Note: the PDK is modified. The flow below ran on IHP SG13G2 with a modified .lib file, in which the cells' delays, pin capacitances and power were randomly rescaled. The results are therefore not those of the original IHP SG13G2. The other PDK files (.lef, .gds, wire RC) are unchanged.

<file path="config.mk">
export PLATFORM = ihp-sg13g2
export DESIGN_NAME = io_input_conditioner_flat
export DESIGN_NICKNAME = d
export VERILOG_FILES = /design/src/rtl/io_input_conditioner_pkg.sv /design/src/rtl/io_input_conditioner_if.sv /design/src/rtl/io_input_conditioner_debounce_bit.sv /design/src/rtl/io_input_conditioner.sv /design/src/flat_wrapper.sv
export SDC_FILE = /design/constraint.sdc
export NUM_CORES = 1
export LEC_CHECK = 0
export BUFFER_PORTS_ARGS = -buffer_cell sg13g2_buf_4
export CELL_PAD_IN_SITES_DETAIL_PLACEMENT = 1
export CELL_PAD_IN_SITES_GLOBAL_PLACEMENT = 2
export CORE_ASPECT_RATIO = 0.75
export CORE_MARGIN = 24
export CORE_UTILIZATION = 35
export DETAILED_ROUTE_END_ITERATION = 7
export LIB_FILES = /design/modified/sg13g2_stdcell_typ_1p20V_25C.lib
export PLACE_DENSITY = 0.76
export SKIP_LAST_GASP = 1
export SYNTH_ARGS = -nofsm -noshare
export SYNTH_HDL_FRONTEND = slang
export SYNTH_SLANG_ARGS = --single-unit
</file>
<file path="constraint.sdc">
create_clock -name i_clk -period 1 [get_ports i_clk]
set_input_delay 0.2 -clock i_clk [delete_from_list [all_inputs] [get_ports i_clk]]
set_output_delay 0.2 -clock i_clk [all_outputs]
set_load 0.01 [all_outputs]
</file>
<file path="src/rtl/io_input_conditioner_pkg.sv">
// Shared widths and types for the board-input conditioner.
package io_cond_pkg;

   localparam int unsigned IO_SW_W      = 32;
   localparam int unsigned N_SW_DEF     = 10;
   localparam int unsigned N_KEY_DEF    = 4;
   localparam int unsigned DEBOUNCE_DEF = 100_000;

   typedef logic [IO_SW_W-1:0] io_sw_t;

endpackage : io_cond_pkg

</file>
<file path="src/rtl/io_input_conditioner_if.sv">
// Raw board pins in, conditioned switch word and key/switch pulses out.
interface io_input_conditioner_if
   import io_cond_pkg::*;
#(
   parameter int unsigned N_SW  = N_SW_DEF,
   parameter int unsigned N_KEY = N_KEY_DEF
);

   logic [N_SW-1:0]  i_sw;
   logic [N_KEY-1:0] i_key_n;
   io_sw_t           o_io_sw;
   logic [N_KEY-1:0] o_key_press;
   logic [N_KEY-1:0] o_key_release;
   logic             o_sw_changed;

   modport master (
      output i_sw, i_key_n,
      input  o_io_sw, o_key_press, o_key_release, o_sw_changed
   );

   modport slave (
      input  i_sw, i_key_n,
      output o_io_sw, o_key_press, o_key_release, o_sw_changed
   );

endinterface : io_input_conditioner_if

</file>
<file path="src/rtl/io_input_conditioner_debounce_bit.sv">
// One input bit: synchroniser chain followed by a saturating stability counter.
// Output level is normalised so that 1 always means "active" (up / pressed).
module debounce_bit #(
   parameter int unsigned SYNC_STAGES     = 2,
   parameter int unsigned DEBOUNCE_CYCLES = 4,
   parameter logic        RESET_VAL       = 1'b0
) (
   input  logic i_clk,
   input  logic i_reset,
   input  logic i_raw,
   output logic o_stable,
   output logic o_rise_c,
   output logic o_fall_c
);

   localparam int unsigned CNT_W = $clog2(DEBOUNCE_CYCLES + 1);

   if (SYNC_STAGES < 2) begin : g_sync_err
      $error("debounce_bit: SYNC_STAGES must be >= 2");
   end
   if (DEBOUNCE_CYCLES < 1) begin : g_deb_err
      $error("debounce_bit: DEBOUNCE_CYCLES must be >= 1");
   end

   logic [SYNC_STAGES-1:0] sync_q, sync_d;
   logic [CNT_W-1:0]       cnt_q, cnt_d;
   logic                   stable_q, stable_d;
   logic                   sync_lvl;
   logic                   accept_c;

   // XOR with the idle level maps both polarities onto 1 = active
   assign sync_d   = {sync_q[SYNC_STAGES-2:0], i_raw};
   assign sync_lvl = sync_q[SYNC_STAGES-1] ^ RESET_VAL;

   always_comb begin
      cnt_d    = cnt_q;
      stable_d = stable_q;
      accept_c = 1'b0;
      if (sync_lvl == stable_q) begin
         cnt_d = '0;
      end else if (cnt_q == CNT_W'(DEBOUNCE_CYCLES - 1)) begin
         stable_d = sync_lvl;
         cnt_d    = '0;
         accept_c = 1'b1;
      end else begin
         cnt_d = cnt_q + CNT_W'(1);
      end
   end

   always_ff @(posedge i_clk or negedge i_reset) begin
      if (!i_reset) begin
         sync_q   <= {SYNC_STAGES{RESET_VAL}};
         cnt_q    <= '0;
         stable_q <= 1'b0;
      end else begin
         sync_q   <= sync_d;
         cnt_q    <= cnt_d;
         stable_q <= stable_d;
      end
   end

   assign o_stable = stable_q;
   assign o_rise_c = accept_c & sync_lvl;
   assign o_fall_c = accept_c & ~sync_lvl;

endmodule : debounce_bit

</file>
<file path="src/rtl/io_input_conditioner.sv">
// Conditions raw slide switches and active-low keys into the core's switch word,
// plus registered one-cycle press/release/change pulses.
module io_input_conditioner
   import io_cond_pkg::*;
#(
   parameter int unsigned N_SW            = N_SW_DEF,
   parameter int unsigned N_KEY           = N_KEY_DEF,
   parameter int unsigned SYNC_STAGES     = 2,
   parameter int unsigned DEBOUNCE_CYCLES = DEBOUNCE_DEF
) (
   input  logic                   i_clk,
   input  logic                   i_reset,
   io_input_conditioner_if.slave  bus
);

   if (N_SW + N_KEY > IO_SW_W) begin : g_width_err
      $error("io_input_conditioner: N_SW + N_KEY must fit in the 32-bit switch word");
   end

   logic [N_SW-1:0]  sw_stable, sw_rise, sw_fall;
   logic [N_KEY-1:0] key_stable, key_rise, key_fall;
   logic [N_KEY-1:0] press_q, release_q;
   logic             changed_q;

   for (genvar g = 0; g < N_SW; g++) begin : g_sw
      debounce_bit #(
         .SYNC_STAGES     (SYNC_STAGES),
         .DEBOUNCE_CYCLES (DEBOUNCE_CYCLES),
         .RESET_VAL       (1'b0)
      ) u_db (
         .i_clk    (i_clk),
         .i_reset  (i_reset),
         .i_raw    (bus.i_sw[g]),
         .o_stable (sw_stable[g]),
         .o_rise_c (sw_rise[g]),
         .o_fall_c (sw_fall[g])
      );
   end

   // Keys idle high on the pins; the instance inverts after synchronising
   for (genvar g = 0; g < N_KEY; g++) begin : g_key
      debounce_bit #(
         .SYNC_STAGES     (SYNC_STAGES),
         .DEBOUNCE_CYCLES (DEBOUNCE_CYCLES),
         .RESET_VAL       (1'b1)
      ) u_db (
         .i_clk    (i_clk),
         .i_reset  (i_reset),
         .i_raw    (bus.i_key_n[g]),
         .o_stable (key_stable[g]),
         .o_rise_c (key_rise[g]),
         .o_fall_c (key_fall[g])
      );
   end

   always_ff @(posedge i_clk or negedge i_reset) begin
      if (!i_reset) begin
         press_q   <= '0;
         release_q <= '0;
         changed_q <= 1'b0;
      end else begin
         press_q   <= key_rise;
         release_q <= key_fall;
         changed_q <= |(sw_rise | sw_fall);
      end
   end

   assign bus.o_io_sw       = IO_SW_W'({key_stable, sw_stable});
   assign bus.o_key_press   = press_q;
   assign bus.o_key_release = release_q;
   assign bus.o_sw_changed  = changed_q;

endmodule : io_input_conditioner

</file>
<file path="src/flat_wrapper.sv">
// flat-port wrapper written by rule: the top's interface ports become plain ports
module io_input_conditioner_flat import io_cond_pkg::*;
#(
   parameter int unsigned N_SW            = N_SW_DEF,
   parameter int unsigned N_KEY           = N_KEY_DEF,
   parameter int unsigned SYNC_STAGES     = 2,
   parameter int unsigned DEBOUNCE_CYCLES = DEBOUNCE_DEF
)
  (i_clk, i_reset, bus_i_sw, bus_i_key_n, bus_o_io_sw, bus_o_key_press, bus_o_key_release, bus_o_sw_changed);
  io_input_conditioner_if #(.N_SW(N_SW), .N_KEY(N_KEY)) bus_i ();
  input  logic i_clk;
  input  logic i_reset;
  input wire logic [$bits(bus_i.i_sw)-1:0] bus_i_sw;
  input wire logic [$bits(bus_i.i_key_n)-1:0] bus_i_key_n;
  output wire logic [$bits(bus_i.o_io_sw)-1:0] bus_o_io_sw;
  output wire logic [$bits(bus_i.o_key_press)-1:0] bus_o_key_press;
  output wire logic [$bits(bus_i.o_key_release)-1:0] bus_o_key_release;
  output wire logic [$bits(bus_i.o_sw_changed)-1:0] bus_o_sw_changed;
  assign bus_i.i_sw = bus_i_sw;
  assign bus_i.i_key_n = bus_i_key_n;
  assign bus_o_io_sw = bus_i.o_io_sw;
  assign bus_o_key_press = bus_i.o_key_press;
  assign bus_o_key_release = bus_i.o_key_release;
  assign bus_o_sw_changed = bus_i.o_sw_changed;
  io_input_conditioner #(.N_SW(N_SW), .N_KEY(N_KEY), .SYNC_STAGES(SYNC_STAGES), .DEBOUNCE_CYCLES(DEBOUNCE_CYCLES)) u_core (.i_clk(i_clk), .i_reset(i_reset), .bus(bus_i));
endmodule
</file>
<file path="ihp-sg13g2_excerpts/config.mk">
# Some lines of ihp-sg13g2/config.mk
# The design's config.mk overrides what is set with ?=.
export DONT_USE_CELLS += \
sg13g2_lgcp_1 \
sg13g2_sighold \
sg13g2_slgcp_1 \
sg13g2_dfrbp_2
export CORE_MARGIN ?= 17.5
export PLACE_DENSITY ?= 0.65
export MIN_ROUTING_LAYER    ?= Metal2
export MAX_ROUTING_LAYER    ?= Metal5
</file>
<file path="ihp-sg13g2_excerpts/tech.lef">
# Some lines of ihp-sg13g2/lef/sg13g2_tech.lef
LAYER Metal1
  TYPE ROUTING ;
  DIRECTION HORIZONTAL ;
  PITCH 0.42 ;
  WIDTH 0.16 ;
END Metal1
LAYER Metal2
  TYPE ROUTING ;
  DIRECTION VERTICAL ;
  PITCH 0.48 ;
  WIDTH 0.20 ;
END Metal2
LAYER Metal3
  TYPE ROUTING ;
  DIRECTION HORIZONTAL ;
  PITCH 0.42 ;
  WIDTH 0.20 ;
END Metal3
LAYER Metal4
  TYPE ROUTING ;
  DIRECTION VERTICAL ;
  PITCH 0.48 ;
  WIDTH 0.20 ;
END Metal4
LAYER Metal5
  TYPE ROUTING ;
  DIRECTION HORIZONTAL ;
  PITCH 0.42 ;
  WIDTH 0.20 ;
END Metal5
# Some lines of ihp-sg13g2/lef/sg13g2_stdcell.lef
SITE CoreSite
  CLASS CORE ;
  SIZE 0.48 BY 3.78 ;
END CoreSite
</file>
<file path="ihp-sg13g2_excerpts/setRC.tcl">
# Some lines of ihp-sg13g2/setRC.tcl
# Resistance in kohm and capacitance in pF, per um of wire. Final timing uses extracted values instead.
set_layer_rc -layer Metal2 -resistance 2.53519E-03 -capacitance 1.69121E-04
set_layer_rc -layer Metal3 -resistance 1.54329E-03 -capacitance 1.82832E-04
set_layer_rc -layer Metal4 -resistance 6.31424E-04 -capacitance 1.66454E-04
set_layer_rc -layer Metal5 -resistance 6.84051E-04 -capacitance 8.57431E-05
set_wire_rc -signal -resistance 2.07259E-03 -capacitance 1.73072E-04
set_wire_rc -clock -resistance 2.48603E-03 -capacitance 1.44812E-04
</file>
<file path="ihp-sg13g2_excerpts/modified/cells.lib">
/* modified .lib (not the original values) */
/* Excerpt of the modified library that the flow read. It holds, for a selection of cell families,
   the type with the most instances after synthesis of the first run. Some cells of the worst setup
   path after layout of the first run are included. Delay tables are given for some arcs of that
   path, cut to the rows and columns near its slews and loads. Further tables are examples, with
   their first few index points only. Everything else is left out. */
/* /design/modified/sg13g2_stdcell_typ_1p20V_25C.lib (modified) */
library (sg13g2_stdcell_typ_1p20V_25C) {
  delay_model : table_lookup;
  capacitive_load_unit (1,pf);
  leakage_power_unit : "1pW";
  time_unit : "1ns";
  voltage_unit : "1V";
  nom_voltage : 1.2;
  power_lut_template (POWER_7x7ds1) {
    variable_1 : input_transition_time;
    variable_2 : total_output_net_capacitance;
  }
  lu_table_template (TIMING_DELAY_7x7ds1) {
    variable_1 : input_net_transition;
    variable_2 : total_output_net_capacitance;
  }
  power_lut_template (passive_POWER_7x1ds1) {
    variable_1 : input_transition_time;
  }
  cell (sg13g2_a21oi_1) {
    area : 9.072;
    pin (Y) {
      direction : "output";
      function : "!((A1*A2)+B1)";
      timing () {
        related_pin : "A2";
        timing_sense : negative_unate;
        timing_type : combinational;
        cell_rise (TIMING_DELAY_7x7ds1) {
          index_1 ("0.0186, 0.0966");
          index_2 ("0.001, 0.0234");
          values ( \
            "0.0340662, 0.1156", \
            "0.0515372, 0.136175" \
          );
        }
      }
    }
    pin (A1) {
      direction : "input";
      capacitance : 0.00343587;
    }
    pin (A2) {
      direction : "input";
      capacitance : 0.00347642;
    }
    pin (B1) {
      direction : "input";
      capacitance : 0.00328125;
    }
  }
  cell (sg13g2_a221oi_1) {
    area : 14.5152;
    cell_leakage_power : 198.899;
    pin (Y) {
      direction : "output";
      function : "!((A1*A2)+(B1*B2)+C1)";
    }
    pin (A1) {
      direction : "input";
      capacitance : 0.00338187;
    }
    pin (A2) {
      direction : "input";
      capacitance : 0.00342282;
    }
    pin (B1) {
      direction : "input";
      capacitance : 0.00333396;
    }
    pin (B2) {
      direction : "input";
      capacitance : 0.00344347;
    }
    pin (C1) {
      direction : "input";
      capacitance : 0.00325573;
    }
  }
  cell (sg13g2_and2_1) {
    area : 9.072;
    cell_leakage_power : 134.858;
    pin (X) {
      direction : "output";
      function : "(A*B)";
    }
    pin (A) {
      direction : "input";
      capacitance : 0.00236458;
    }
    pin (B) {
      direction : "input";
      capacitance : 0.00235859;
    }
  }
  cell (sg13g2_and4_1) {
    area : 14.5152;
    pin (X) {
      direction : "output";
      function : "(A*B*C*D)";
      timing () {
        related_pin : "A";
        timing_sense : positive_unate;
        timing_type : combinational;
        cell_rise (TIMING_DELAY_7x7ds1) {
          index_1 ("0.0186, 0.0966");
          index_2 ("0.001, 0.0234");
          values ( \
            "0.0967155, 0.167152", \
            "0.122281, 0.193301" \
          );
        }
      }
      timing () {
        related_pin : "D";
        timing_sense : positive_unate;
        timing_type : combinational;
        cell_rise (TIMING_DELAY_7x7ds1) {
          index_1 ("0.0186, 0.0966");
          index_2 ("0.039, 0.0648");
          values ( \
            "0.227836, 0.28936", \
            "0.251811, 0.313456" \
          );
        }
      }
    }
    pin (A) {
      direction : "input";
      capacitance : 0.00220389;
    }
    pin (B) {
      direction : "input";
      capacitance : 0.00232108;
    }
    pin (C) {
      direction : "input";
      capacitance : 0.00231681;
    }
    pin (D) {
      direction : "input";
      capacitance : 0.00232421;
    }
  }
  cell (sg13g2_buf_1) {
    area : 7.2576;
    cell_leakage_power : 91.5631;
    pin (X) {
      direction : "output";
      function : "A";
      timing () {
        related_pin : "A";
        timing_sense : positive_unate;
        timing_type : combinational;
        cell_rise (TIMING_DELAY_7x7ds1) {
          index_1 ("0.0186, 0.0966, 0.174");
          index_2 ("0.001, 0.0234, 0.039");
          values ( \
            "0.0422458, 0.0980178, 0.135057", \
            "0.0705282, 0.126844, 0.163944", \
            "0.0882198, 0.145162, 0.182192" \
          );
        }
      }
    }
    pin (A) {
      direction : "input";
      capacitance : 0.0026029;
    }
  }
  cell (sg13g2_dfrbpq_1) {
    area : 48.9888;
    cell_leakage_power : 331.835;
    pin (Q) {
      direction : "output";
      function : "IQ";
      timing () {
        related_pin : "CLK";
        timing_sense : non_unate;
        timing_type : rising_edge;
        cell_rise (TIMING_DELAY_7x7ds1) {
          index_1 ("0.0186, 0.0966");
          index_2 ("0.0234, 0.039");
          values ( \
            "0.163951, 0.196005", \
            "0.192179, 0.224319" \
          );
        }
      }
    }
    pin (CLK) {
      direction : "input";
      capacitance : 0.00360058;
      internal_power () {
        rise_power (passive_POWER_7x1ds1) {
          index_1 ("0.0186, 0.0966, 0.174");
          values ( \
            "0.0203261, 0.0196153, 0.0196639" \
          );
        }
      }
    }
    pin (D) {
      direction : "input";
      capacitance : 0.00184551;
    }
    pin (RESET_B) {
      direction : "input";
      capacitance : 0.00661266;
    }
    ff (IQ,IQN) {
      clear : "RESET_B'";
      clocked_on : "CLK";
      next_state : "D";
    }
  }
  cell (sg13g2_inv_1) {
    area : 5.4432;
    cell_leakage_power : 51.0326;
    pin (Y) {
      direction : "output";
      function : "!(A)";
      timing () {
        related_pin : "A";
        timing_sense : negative_unate;
        timing_type : combinational;
        cell_rise (TIMING_DELAY_7x7ds1) {
          index_1 ("0.0186, 0.0966, 0.174");
          index_2 ("0.001, 0.0234, 0.039");
          values ( \
            "0.0123388, 0.0509381, 0.0768822", \
            "0.0239, 0.0764274, 0.103405", \
            "0.0296756, 0.096618, 0.126742" \
          );
        }
      }
    }
    pin (A) {
      direction : "input";
      capacitance : 0.00346961;
    }
  }
  cell (sg13g2_mux2_1) {
    area : 18.144;
    cell_leakage_power : 221.705;
    pin (X) {
      direction : "output";
      function : "(!S*A0)+(S*A1)";
      timing () {
        related_pin : "A0";
        timing_sense : positive_unate;
        timing_type : combinational;
        cell_rise (TIMING_DELAY_7x7ds1) {
          index_1 ("0.0186, 0.0966, 0.174");
          index_2 ("0.001, 0.0234");
          values ( \
            "0.0458799, 0.0868911", \
            "0.0665036, 0.107708", \
            "0.0805379, 0.122261" \
          );
        }
      }
    }
    pin (A0) {
      direction : "input";
      capacitance : 0.00319763;
    }
    pin (A1) {
      direction : "input";
      capacitance : 0.0033173;
    }
    pin (S) {
      direction : "input";
      capacitance : 0.00580786;
    }
  }
  cell (sg13g2_nand2_1) {
    area : 7.2576;
    cell_leakage_power : 83.683;
    pin (Y) {
      direction : "output";
      function : "!(A*B)";
    }
    pin (A) {
      direction : "input";
      capacitance : 0.00378057;
    }
    pin (B) {
      direction : "input";
      capacitance : 0.00390134;
    }
  }
  cell (sg13g2_nand3_1) {
    area : 9.072;
    pin (Y) {
      direction : "output";
      function : "!(A*B*C)";
      timing () {
        related_pin : "B";
        timing_sense : negative_unate;
        timing_type : combinational;
        cell_fall (TIMING_DELAY_7x7ds1) {
          index_1 ("0.0966, 0.174");
          index_2 ("0.001, 0.0234");
          values ( \
            "0.0428225, 0.120455", \
            "0.0520759, 0.13749" \
          );
        }
      }
    }
    pin (A) {
      direction : "input";
      capacitance : 0.0037725;
    }
    pin (B) {
      direction : "input";
      capacitance : 0.00394243;
    }
    pin (C) {
      direction : "input";
      capacitance : 0.00390271;
    }
  }
  cell (sg13g2_nor2_1) {
    area : 7.2576;
    cell_leakage_power : 92.0451;
    pin (Y) {
      direction : "output";
      function : "!(A+B)";
      timing () {
        related_pin : "A";
        timing_sense : negative_unate;
        timing_type : combinational;
        cell_rise (TIMING_DELAY_7x7ds1) {
          index_1 ("0.0186, 0.0966, 0.174");
          index_2 ("0.001, 0.0234, 0.039");
          values ( \
            "0.029783, 0.122771, 0.186514", \
            "0.0465835, 0.144868, 0.208826", \
            "0.0557123, 0.164149, 0.228922" \
          );
        }
      }
      internal_power () {
        related_pin : "B";
        rise_power (POWER_7x7ds1) {
          index_1 ("0.0186, 0.0966");
          index_2 ("0.001, 0.0234, 0.039");
          values ( \
            "0.00410083, 0.00486785, 0.00487245", \
            "0.00394768, 0.00440284, 0.00446804" \
          );
        }
      }
    }
    pin (A) {
      direction : "input";
      capacitance : 0.00319271;
    }
    pin (B) {
      direction : "input";
      capacitance : 0.00306501;
    }
  }
  cell (sg13g2_o21ai_1) {
    area : 9.072;
    cell_leakage_power : 122.841;
    pin (Y) {
      direction : "output";
      function : "!((A1+A2)*B1)";
      timing () {
        related_pin : "A1";
        timing_sense : negative_unate;
        timing_type : combinational;
        cell_rise (TIMING_DELAY_7x7ds1) {
          index_1 ("0.0186, 0.0966");
          index_2 ("0.001, 0.0234, 0.039");
          values ( \
            "0.0641678, 0.214682, 0.317745", \
            "0.0915344, 0.245791, 0.349125" \
          );
        }
      }
    }
    pin (A1) {
      direction : "input";
      capacitance : 0.00411329;
    }
    pin (A2) {
      direction : "input";
      capacitance : 0.00407553;
    }
    pin (B1) {
      direction : "input";
      capacitance : 0.00391575;
    }
  }
  cell (sg13g2_or2_1) {
    area : 9.072;
    cell_leakage_power : 86.1713;
    pin (X) {
      direction : "output";
      function : "(A+B)";
    }
    pin (A) {
      direction : "input";
      capacitance : 0.00222187;
    }
    pin (B) {
      direction : "input";
      capacitance : 0.00206741;
    }
  }
  cell (sg13g2_or3_1) {
    area : 12.7008;
    pin (X) {
      direction : "output";
      function : "(A+B+C)";
      timing () {
        related_pin : "C";
        timing_sense : positive_unate;
        timing_type : combinational;
        cell_fall (TIMING_DELAY_7x7ds1) {
          index_1 ("0.0186, 0.0966");
          index_2 ("0.001, 0.0234");
          values ( \
            "0.101376, 0.168624", \
            "0.127174, 0.195008" \
          );
        }
      }
    }
    pin (A) {
      direction : "input";
      capacitance : 0.00233481;
    }
    pin (B) {
      direction : "input";
      capacitance : 0.00227487;
    }
    pin (C) {
      direction : "input";
      capacitance : 0.00216277;
    }
  }
  cell (sg13g2_tielo) {
    area : 7.2576;
    cell_leakage_power : 42.8075;
    pin (L_LO) {
      direction : "output";
      function : "0";
    }
  }
  cell (sg13g2_xor2_1) {
    area : 14.5152;
    cell_leakage_power : 146.005;
    pin (X) {
      direction : "output";
      function : "(A^B)";
      timing () {
        related_pin : "A";
        timing_sense : non_unate;
        timing_type : combinational;
        cell_rise (TIMING_DELAY_7x7ds1) {
          index_1 ("0.0186, 0.0966");
          index_2 ("0.001, 0.0234, 0.039");
          values ( \
            "0.0393466, 0.127747, 0.188292", \
            "0.0585175, 0.149924, 0.210666" \
          );
        }
      }
      internal_power () {
        related_pin : "B";
        rise_power (POWER_7x7ds1) {
          index_1 ("0.0186, 0.0966, 0.174");
          index_2 ("0.001, 0.0234, 0.039");
          values ( \
            "0.00831214, 0.00782236, 0.00756915", \
            "0.00749698, 0.00743204, 0.00726844", \
            "0.00731491, 0.00733968, 0.00721962" \
          );
        }
      }
    }
    pin (A) {
      direction : "input";
      capacitance : 0.00551546;
    }
    pin (B) {
      direction : "input";
      capacitance : 0.00493019;
    }
  }
}
</file>
Results with the modified .lib:
# Cells and area after synthesis of the first run, for the excerpt's cell types
[synth_cells_by_type] cell_type="dfrbpq_1" count=289 total_area_um2=14157.8
[synth_cells_by_type] cell_type="nor2_1" count=265 total_area_um2=1923.3
[synth_cells_by_type] cell_type="xor2_1" count=125 total_area_um2=1814.4
[synth_cells_by_type] cell_type="nand2_1" count=97 total_area_um2=704.0
[synth_cells_by_type] cell_type="buf_1" count=67 total_area_um2=486.3
[synth_cells_by_type] cell_type="nand3_1" count=61 total_area_um2=553.4
[synth_cells_by_type] cell_type="inv_1" count=55 total_area_um2=299.4
[synth_cells_by_type] cell_type="and2_1" count=15 total_area_um2=136.1
[synth_cells_by_type] cell_type="and4_1" count=11 total_area_um2=159.7
[synth_cells_by_type] cell_type="mux2_1" count=10 total_area_um2=181.4
[synth_cells_by_type] cell_type="or2_1" count=10 total_area_um2=90.7
[synth_cells_by_type] cell_type="o21ai_1" count=5 total_area_um2=45.4
[synth_cells_by_type] cell_type="or3_1" count=3 total_area_um2=38.1
[synth_cells_by_type] cell_type="a221oi_1" count=2 total_area_um2=29.0
[synth_cells_by_type] cell_type="a21oi_1" count=2 total_area_um2=18.1
[synth_cells_by_type] cell_type="tielo" count=1 total_area_um2=7.3
[synth_cells_by_type] cell_type="types not in the excerpt (17)" count=298 total_area_um2=3724.9
[synth_cells_by_type] cell_type="all cells" count=1316 total_area_um2=24369.1

# Slew, load and delay along the final worst setup path of the first run
# Extracted parasitics: loads include the wires, and delays are computed at the effective capacitance, not at the whole load.
[layout_launch] path_type="register -> register" launch_clock_arrival_ns=0.2308
[layout_path_arcs] cell_type="dfrbpq_1" pins="CLK->Q" edge_in_out="rise->rise" input_wire_delay_ns=0.0000 input_transition_ns=0.0212 output_load_pF=0.0248 cell_delay_ns=0.1677 t_out_ns=0.3985
[layout_path_arcs] cell_type="and4_1" pins="A->X" edge_in_out="rise->rise" input_wire_delay_ns=0.0001 input_transition_ns=0.0790 output_load_pF=0.0078 cell_delay_ns=0.1378 t_out_ns=0.5365
[layout_path_arcs] cell_type="and4_1" pins="D->X" edge_in_out="rise->rise" input_wire_delay_ns=0.0001 input_transition_ns=0.0471 output_load_pF=0.0425 cell_delay_ns=0.2446 t_out_ns=0.7811
[layout_path_arcs] cell_type="nand3_1" pins="B->Y" edge_in_out="rise->fall" input_wire_delay_ns=0.0007 input_transition_ns=0.1578 output_load_pF=0.0162 cell_delay_ns=0.1071 t_out_ns=0.8889
[layout_path_arcs] cell_type="or3_1" pins="C->X" edge_in_out="fall->fall" input_wire_delay_ns=0.0002 input_transition_ns=0.0887 output_load_pF=0.0040 cell_delay_ns=0.1336 t_out_ns=1.0226
[layout_path_arcs] cell_type="a21oi_1" pins="A2->Y" edge_in_out="fall->rise" input_wire_delay_ns=0.0000 input_transition_ns=0.0332 output_load_pF=0.0023 cell_delay_ns=0.0422 t_out_ns=1.0648
[layout_path_end] arrival_time_ns=1.0648 required_time_ns=1.1436 slack_ns=0.0788

Results with the modified .lib:
==> flow_metrics.tcl, run 1 <==
set metrics [dict create \
    status "finished clean" \
    grt_max_degree 9 \
    skew_ns 0.00438 \
    yosysSeqAreaShare_pct 58.1 \
    clockBufferDepth 3 \
    busiest_layer "Metal2" \
    syn_area_per_cell_um2 18.5 \
    fin_area_mm2 0.0276 \
    grt_pass1_vias 9859 \
    crit_path_end_kind "register" \
    layout.nets 1454 \
    ant_nets 0 \
    synthToLayoutAreaGrowth_pct 13.3 \
    finalCriticalPeriod_ns 0.921 \
    clk_latency_ns 0.23 \
    viasPerCell 6.09 \
    wl_metal4_um 104 \
    fmax_mhz 1090 \
    hpwl_um 27400 \
    clk_pin_slew_ns 0.02 \
    die_width_um 353 \
    overflow 0 \
    wl_metal3_um 17200 \
    start_util_pct 35.9 \
    p_per_area_mw_per_mm2 1490 \
    crit_fanout 7 \
    r2r_slack_ns 0.08 \
    layout_commonest_cell "dfrbpq_1" \
    vias 8781 \
    drv_fanout 0 \
    routedWlPerCell_um 25.8 \
    finalSetupTns_ns 0 \
    crit_required_ns 1.14 \
    hold_viol 0 \
    dr.pass1.iters 4 \
    cts-resized-gates 0 \
    syn_inst 1316 \
    num_rows 59 \
    n_antenna_cell 0 \
    rsz0062_at_grt "no" \
    slew_violations 0 \
    final-setup-viol-count 0 \
    ir_worst_vdd_mv 19.8 \
    core_area_mm2 0.0679 \
    crit_type "register to register" \
    power_mw 41.1 \
    root_buffer "buf_16" \
    ys_warn_count 1 \
    pre_cts_ws_ns 0.0718 \
    place_congestion 0.463 \
    use_metal4_pct 0 \
    startpoint_type "register" \
    dpl-instance-area_mm2 0.0252 \
    synth_ff_type "dfrbpq_1" \
    synth.distinct_cells 33 \
    tightest_slew_ns 0.293 \
    static-leakage-power_nw 1910 \
    hp-class "primary input to register" \
    clock-sinks 289 \
    relSlewSlack_pct 88.3 \
    fin_ws_ns 0.0788 \
    numCtsBuffers 46 \
    cts_tree "done" \
    htreeDepth 3 \
    drv_cap 0 \
    dieArea_mm2 0.0975 \
    metal3_usage_pct 8.89 \
    nWellTaps 0 \
    io_buffers 38 \
    io_pins 57 \
    die_h_um 277 \
    ys_ff_latch 289 \
    drt-metal2-wl_um 19900 \
    grt_pass1_wl_um 62000 \
    drt_iter0_markers 298 \
    cp.arrival_ns 1.06 \
    wl_um 37200 \
    globalRoutemetal2Util_pct 11.9 \
    layout_common_cells "dfrbpq_1, nor2_1, xor2_1" \
    finalCritPeriodShare_pct 92.1 \
    drc 0 \
    grt_usage_pct 5.13 \
    drive_gt1_share_pct 9.51 \
    antenna_found_initial 0 \
    synth_area_mm2 0.0244 \
]
## stage by stage
stage,instances,hold WS [ns],utilization [%]
final,1441,0.0415,40.7
after global routing,1441,0.000544,40.7
after CTS,1436,0.00000960,40.6
after detailed placement,1382,0.137,37.2
after global placement,1382,0.137,37.2
after floorplan,1333,0.136,-
## power breakdown
part / internal, mW / switching (mW)
Sequential: 29.2 / 0.121
Clock: 7.15 / 4.05
Combinational: 0.233 / 0.380
## state kept, by name, summed over array words and instances (netlist names)
register	flops
u_core.g_sw.u_db.cnt_q	170
u_core.g_key.u_db.cnt_q	68
u_core.g_sw.u_db.sync_q	20
u_core.g_sw.u_db.o_stable	10
u_core.g_key.u_db.sync_q	8
u_core.bus.o_key_press	4
u_core.bus.o_key_release	4
u_core.g_key.u_db.o_stable	4
u_core.bus.o_sw_changed	1
## logic make-up (layout without fill, tap and decap cells)
logic type                after synthesis  after routing  share of synthesized area, %
buffers and inverters                 137            245                          4.01
muxes                                  10             10                         0.745
and+or+nand+nor                       631            631                          22.5
other                                   1             18                        0.0298
AOI/OAI and AO/OA                      12             12                         0.521
xor gates and xnor gates              236            236                          14.1
DFF                                   289            289                          58.1
## Yosys cell counts, drive strengths merged (15+ instances only)
cell type	count	area share, %
nand4	66	2.9
buf	82	2.8
nand2	97	2.9
nor3	42	1.6
nor2	266	7.9
xnor2	111	6.6
inv	55	1.2
xor2	125	7.4
dfrbpq	289	58
and2	15	0.56
nor4	37	2.1
nand3	61	2.3
## critical path, cell delays in order, from the launching register on
cell	delay (ns)
dfrbpq_1	0.17
and4_1	0.14
and4_1	0.24
nand3_1	0.11
or3_1	0.13
a21oi_1	0.04
## area by class of cell
class | count | area (um^2)
multi-input cells | 889 | 9230
inverters | 55 | 299
flip-flops and latches | 289 | 14200
clock inverters | 1 | 5.44
tie cells | 18 | 131
clock buffers | 50 | 2270
repair buffers | 139 | 1520
fillers | 4430 | 40300
## metal layers
| metal | vias to the layer above | part of all wire, % |
|---|---|---|
| Metal1 | 4751 | - |
| Metal2 | 4004 | 54 |
| Metal3 | 26 | 46 |
| Metal4 | 0 | 0.28 |
| Metal5 | - | 0 |
## path summary, 6_finish.rpt
kind | from | end | cells past startpoint
worst max-delay path | u_core.g_sw[7].u_db.cnt_q[0] | u_core.g_sw[7].u_db.cnt_q[14] | 5
worst min-delay path | bus_i_sw[4] | u_core.g_sw[4].u_db.sync_q[0] | 1
worst max register to register | u_core.g_sw[7].u_db.cnt_q[0] | u_core.g_sw[7].u_db.cnt_q[14] | 5
worst min register to register | u_core.g_key[3].u_db.sync_q[0] | u_core.g_key[3].u_db.sync_q[1] | 0
max in group asynchronous | i_reset | u_core.g_sw[8].u_db.cnt_q[13] | 3
min in group asynchronous | i_reset | u_core.g_sw[6].u_db.cnt_q[14] | 2
## timing repair
item	4_1_cts	5_1_grt
endpoints found under the hold margin	3	3
setup endpoints to repair	0	3
hold buffers	3	3
setup buffers	0	2
Power figures use the tool's default switching activity.
==> run 2: changes to the inputs <==
PLACE_DENSITY = not set   (was 0.76)
PLACE_DENSITY_LB_ADDON = 0.1   (was not set)
Results with the modified .lib:
==> run 2 against run 1 <==
Compared with the run above:
- sequential cell count unchanged
- design area increased by 0.68%
- total power is essentially flat
- highest routed layer unchanged
- maximum frequency is 0.27% lower
- clock skew barely moved
==> flow_metrics.tcl, run 2 (synthesized netlist as in run 1, its figures left out) <==
set metrics [dict create \
    start_util_pct 35.9 \
    drv_fanout 0 \
    wl_metal4_um 14 \
    finalCritPeriodShare_pct 92.4 \
    grt_usage_pct 5.04 \
    drv_cap 0 \
    hpwl_um 26800 \
    fin_area_mm2 0.0278 \
    rsz0062_at_grt "no" \
    startpoint_type "register" \
    status "finished clean" \
    clock-sinks 289 \
    final-setup-viol-count 0 \
    wl_um 36600 \
    slew_violations 0 \
    viasPerCell 6.00 \
    crit_type "register to register" \
    p_per_area_mw_per_mm2 1480 \
    cp.arrival_ns 1.07 \
    finalCriticalPeriod_ns 0.924 \
    clockBufferDepth 3 \
    place_congestion 0.456 \
    relSlewSlack_pct 89.9 \
    layout.nets 1465 \
    ir_worst_vdd_mv 15.4 \
    ant_nets 0 \
    die_width_um 353 \
    dpl-instance-area_mm2 0.0253 \
    crit_fanout 6 \
    dr.pass1.iters 4 \
    wl_metal3_um 18100 \
    skew_ns 0.00392 \
    vias 8707 \
    hp-class "primary input to register" \
    antenna_found_initial 0 \
    n_antenna_cell 0 \
    reg_top3 "u_core.g_sw.u_db.cnt_q: 170 flops, u_core.g_key.u_db.cnt_q: 68 flops, u_core.g_sw.u_db.sync_q: 20 flops" \
    clk_pin_slew_ns 0.02 \
    static-leakage-power_nw 1910 \
    drt_iter0_markers 257 \
    clk_latency_ns 0.23 \
    htreeDepth 3 \
    hold_viol 0 \
    overflow 0 \
    die_h_um 277 \
    drive_gt1_share_pct 10.1 \
    cts_tree "done" \
    tightest_slew_ns 0.252 \
    grt_max_degree 9 \
    layout_common_cells "dfrbpq_1, nor2_1, xor2_1" \
    crit_required_ns 1.14 \
    core_area_mm2 0.0679 \
    num_rows 59 \
    grt_pass1_vias 9819 \
    layout_commonest_cell "dfrbpq_1" \
    dieArea_mm2 0.0975 \
    finalSetupTns_ns 0 \
    largest_reg_flops 170 \
    nWellTaps 0 \
    post-place-cells 1388 \
    grt_pass1_wl_um 60800 \
    root_buffer "buf_16" \
    top_layer "Metal4" \
    final_cells 1452 \
    drc 0 \
    io_buffers 38 \
    crit_path_end_kind "register" \
    numCtsBuffers 46 \
    synthToLayoutAreaGrowth_pct 14.1 \
    top_register "u_core.g_sw.u_db.cnt_q" \
    drt-metal2-wl_um 18500 \
    fmax_mhz 1080 \
    routedWlPerCell_um 25.2 \
    io_pins 57 \
]
==> run 2: changes by cell type in the layout (fill, tap and decap cells not counted), sizes merged <==
| cell | before | now |
|---|---|---|
| buf | 183 | 190 |
| dlygate4sd3 | 6 | 10 |
==> run 2: worst max-delay path, cell delays in order (launching register included) <==
cell and delay (ns):
dfrbpq_1 0.16, and4_1 0.19, and4_2 0.20, buf_4 0.10
nand4_1 0.07, xor2_1 0.07, nor2_1 0.04
==> run 2: report_power, final <==
| part | switching (mW) | total, mW | internal [mW] |
|---|---|---|---|
| clock network | 4.05 | 11.2 | 7.15 |
| registers | 0.122 | 29.3 | 29.2 |
| logic | 0.384 | 0.637 | 0.253 |
==> run 2: worst paths after layout <==
| path | slack [ns] | depth (start not counted) | end | startpoint |
|---|---|---|---|---|
| max | 0.08 | 6 | u_core.g_sw[7].u_db.cnt_q[10] | u_core.g_sw[7].u_db.cnt_q[1] |
| min | 0.06 | 2 | u_core.g_key[3].u_db.sync_q[0] | bus_i_key_n[3] |
| max reg2reg | 0.08 | 6 | u_core.g_sw[7].u_db.cnt_q[10] | u_core.g_sw[7].u_db.cnt_q[1] |
| min reg2reg | 0.14 | 0 | u_core.g_key[0].u_db.sync_q[1] | u_core.g_key[0].u_db.sync_q[0] |
| max in group asynchronous | 0.48 | 3 | u_core.g_sw[4].u_db.cnt_q[13] | i_reset |
| min in group asynchronous | 0.26 | 2 | u_core.g_key[2].u_db.cnt_q[6] | i_reset |
==> run 2: final cells by class <==
cell class / count / area (um^2)
Clock inverter: 1 / 5.44
Clock buffer: 50 / 2270
Inverter: 55 / 299
Sequential cell: 289 / 14200
Multi-Input combinational cell: 889 / 9230
Tie cell: 18 / 131
Fill cell: 4404 / 40100
Timing Repair Buffer: 150 / 1710
==> run 2: per-layer routing <==
layer	up-vias	GRT usage, %
Metal4	0	0
Metal2	3935	10.7
Metal1	4764	-
Metal3	8	9.51
Metal5	-	0
==> run 2: what timing repair did <==
| item | in CTS | in global routing |
|---|---|---|
| hold buffers | 10 | 0 |
| setup buffers | 0 | 3 |
| gates resized for setup | 0 | 1 |
| endpoints found under the hold margin | 10 | 0 |
| endpoints found under the setup margin | 0 | 2 |
==> run 2: metrics by stage <==
stage          utilization, %  setup slack, ns  hold WS, ns  total power, mW
2_1_floorplan               -            0.118        0.136             29.7
3_3_place_gp             37.3           0.0674        0.137             30.1
3_5_place_dp             37.3           0.0595        0.137             30.1
4_1_cts                  40.9           0.0518      0.00322             41.4
5_1_grt                  41.0          0.00204      0.00359             41.9
6_report                 41.0           0.0764       0.0576             41.1
==> run 3: changes to the inputs <==
CORE_ASPECT_RATIO = not set   (was 0.75)
CTS_CLUSTER_DIAMETER = 80   (was not set)
Results with the modified .lib:
==> run 3 against run 2 <==
Compared with the run above:
- count of clock-buffer cells in the layout is 1 higher
- critical path depth stayed put
- routed wire length is 0.57% higher
- first-iteration DRC count is 22% higher
- sequential share of layout area is 0.11 points higher
- via count is 0.22% higher
- die area is 0.27% lower
- total power is 1.6% lower
- largest cell class unchanged
- cell count is 0.90% higher
==> flow_metrics.tcl, run 3 (synthesized netlist as in run 1, its figures left out) <==
set metrics [dict create \
    layout_commonest_cell "dfrbpq_1" \
    slowest_stage "and4_1" \
    ir_worst_vdd_mv 25.7 \
    nWellTaps 0 \
    cts-resized-gates 0 \
    rsz0062_at_grt "no" \
    root_buffer "buf_8" \
    drv_fanout 0 \
    grt_max_degree 9 \
    slowest_delay_ns 0.21 \
    wl_metal4_um 121 \
    crit_required_ns 1.18 \
    wl_um 36800 \
    htreeDepth 3 \
    hold_viol 0 \
    die_width_um 312 \
    clock-sinks 289 \
    drive_gt1_share_pct 9.35 \
    top_register "u_core.g_sw.u_db.cnt_q" \
    clk_latency_ns 0.27 \
    grt_usage_pct 5.07 \
    hold_slack_ns 0.141 \
    slew_violations 0 \
    p_per_area_mw_per_mm2 1460 \
    hpwl_um 27300 \
    core_area_mm2 0.0687 \
    drt-metal2-wl_um 20100 \
    final_cells 1465 \
    static-leakage-power_nw 1950 \
    die_h_um 312 \
    dr.pass1.iters 4 \
    fmax_mhz 1100 \
    num_rows 69 \
    ant_nets 0 \
    grt_pass1_wl_um 61100 \
    drc 0 \
    layout.nets 1475 \
    wl_metal3_um 16600 \
    io_pins 57 \
    antenna_found_initial 0 \
    cts_tree "done" \
    startpoint_type "register" \
    crit_path_end_kind "register" \
    place_congestion 0.470 \
    finalCritPeriodShare_pct 90.6 \
    critical_path_buf_inv_count 1 \
    clockBufferDepth 3 \
    drt_iter0_markers 313 \
    holdBufCountCts 14 \
    layout_common_cells "dfrbpq_1, nor2_1, xor2_1" \
    overflow 0 \
    status "finished clean" \
    io_buffers 38 \
    hp-class "register to register" \
    cp_cell_sequence "and4_1 > and4_1 > buf_1 > nand3_1 > xor2_1 > nor2_1" \
    crit_type "register to register" \
    clk_pin_slew_ns 0.02 \
    synthToLayoutAreaGrowth_pct 13.8 \
    crit_family "simple AND/OR/NAND/NOR gates" \
    grt_pass1_vias 9913 \
    viasPerCell 5.96 \
    vias 8726 \
    final_util_pct 40.4 \
    n_antenna_cell 0 \
    relSlewSlack_pct 89.3 \
    final-setup-viol-count 0 \
    post-place-cells 1396 \
    finalSetupTns_ns 0 \
    crit_fanout 6 \
    dieArea_mm2 0.0973 \
    finalCriticalPeriod_ns 0.906 \
    reg_top3 "u_core.g_sw.u_db.cnt_q: 170 flops, u_core.g_key.u_db.cnt_q: 68 flops, u_core.g_sw.u_db.sync_q: 20 flops" \
    cp.arrival_ns 1.09 \
    skew_ns 0.00461 \
    numCtsBuffers 47 \
    largest_reg_flops 170 \
    postCtsSetupBuffers 0 \
    routedWlPerCell_um 25.1 \
    drv_cap 0 \
    critPathMostFrequentCell "and4_1" \
    tightest_slew_ns 0.268 \
    start_util_pct 35.5 \
]
[run 3: metrics by stage]
| stage | total power, mW | instance area, um^2 | setup WS (ns) |
|---|---|---|---|
| after floorplan | 29.7 | 24500 | 0.118 |
| after global placement | 30.1 | 25400 | 0.0938 |
| after detailed placement | 30.1 | 25400 | 0.0873 |
| after CTS | 40.7 | 27700 | 0.0849 |
| after global routing | 41.2 | 27700 | 0.0133 |
| final | 40.5 | 27700 | 0.0941 |
[run 3: power by group]
part           internal [mW]  switching (mW)
sequential              29.2           0.124
clock                   6.58            3.95
combinational          0.266           0.385
total                   36.0            4.46
[run 3: worst reg2reg max path, stage delays in order (launching register included)]
cell	delay, ns
dfrbpq_1	0.17
and4_1	0.14
and4_1	0.22
buf_1	0.13
nand3_1	0.06
xor2_1	0.07
nor2_1	0.04
[run 3: final timing paths]
check,from,end,slack (ns),depth (start not counted)
worst max-delay path,u_core.g_sw[7].u_db.cnt_q[0],u_core.g_sw[7].u_db.cnt_q[16],0.09,6
worst min-delay path,u_core.g_key[1].u_db.sync_q[0],u_core.g_key[1].u_db.sync_q[1],0.14,0
min in group asynchronous,i_reset,u_core.g_sw[1].u_db.cnt_q[14],0.16,1
worst min register to register,u_core.g_key[1].u_db.sync_q[0],u_core.g_key[1].u_db.sync_q[1],0.14,0
worst max register to register,u_core.g_sw[7].u_db.cnt_q[0],u_core.g_sw[7].u_db.cnt_q[16],0.09,6
max in group asynchronous,i_reset,u_core.g_sw[4].u_db.cnt_q[7],0.48,3
[run 3: final cells by class]
| class | instances | area (um^2) |
|---|---|---|
| Fill cell | 4512 | 41000 |
| Sequential cell | 289 | 14200 |
| Multi-Input combinational cell | 889 | 9230 |
| Clock buffer | 51 | 2100 |
| Timing Repair Buffer | 159 | 1800 |
| Inverter | 55 | 299 |
| Tie cell | 18 | 131 |
| Clock inverter | 4 | 25.4 |
[run 3: routing by layer]
layer	share of wire, %	GRT usage, %
Metal2	55	12.1
Metal3	45	8.55
Metal4	0.33	0
Metal5	0	0
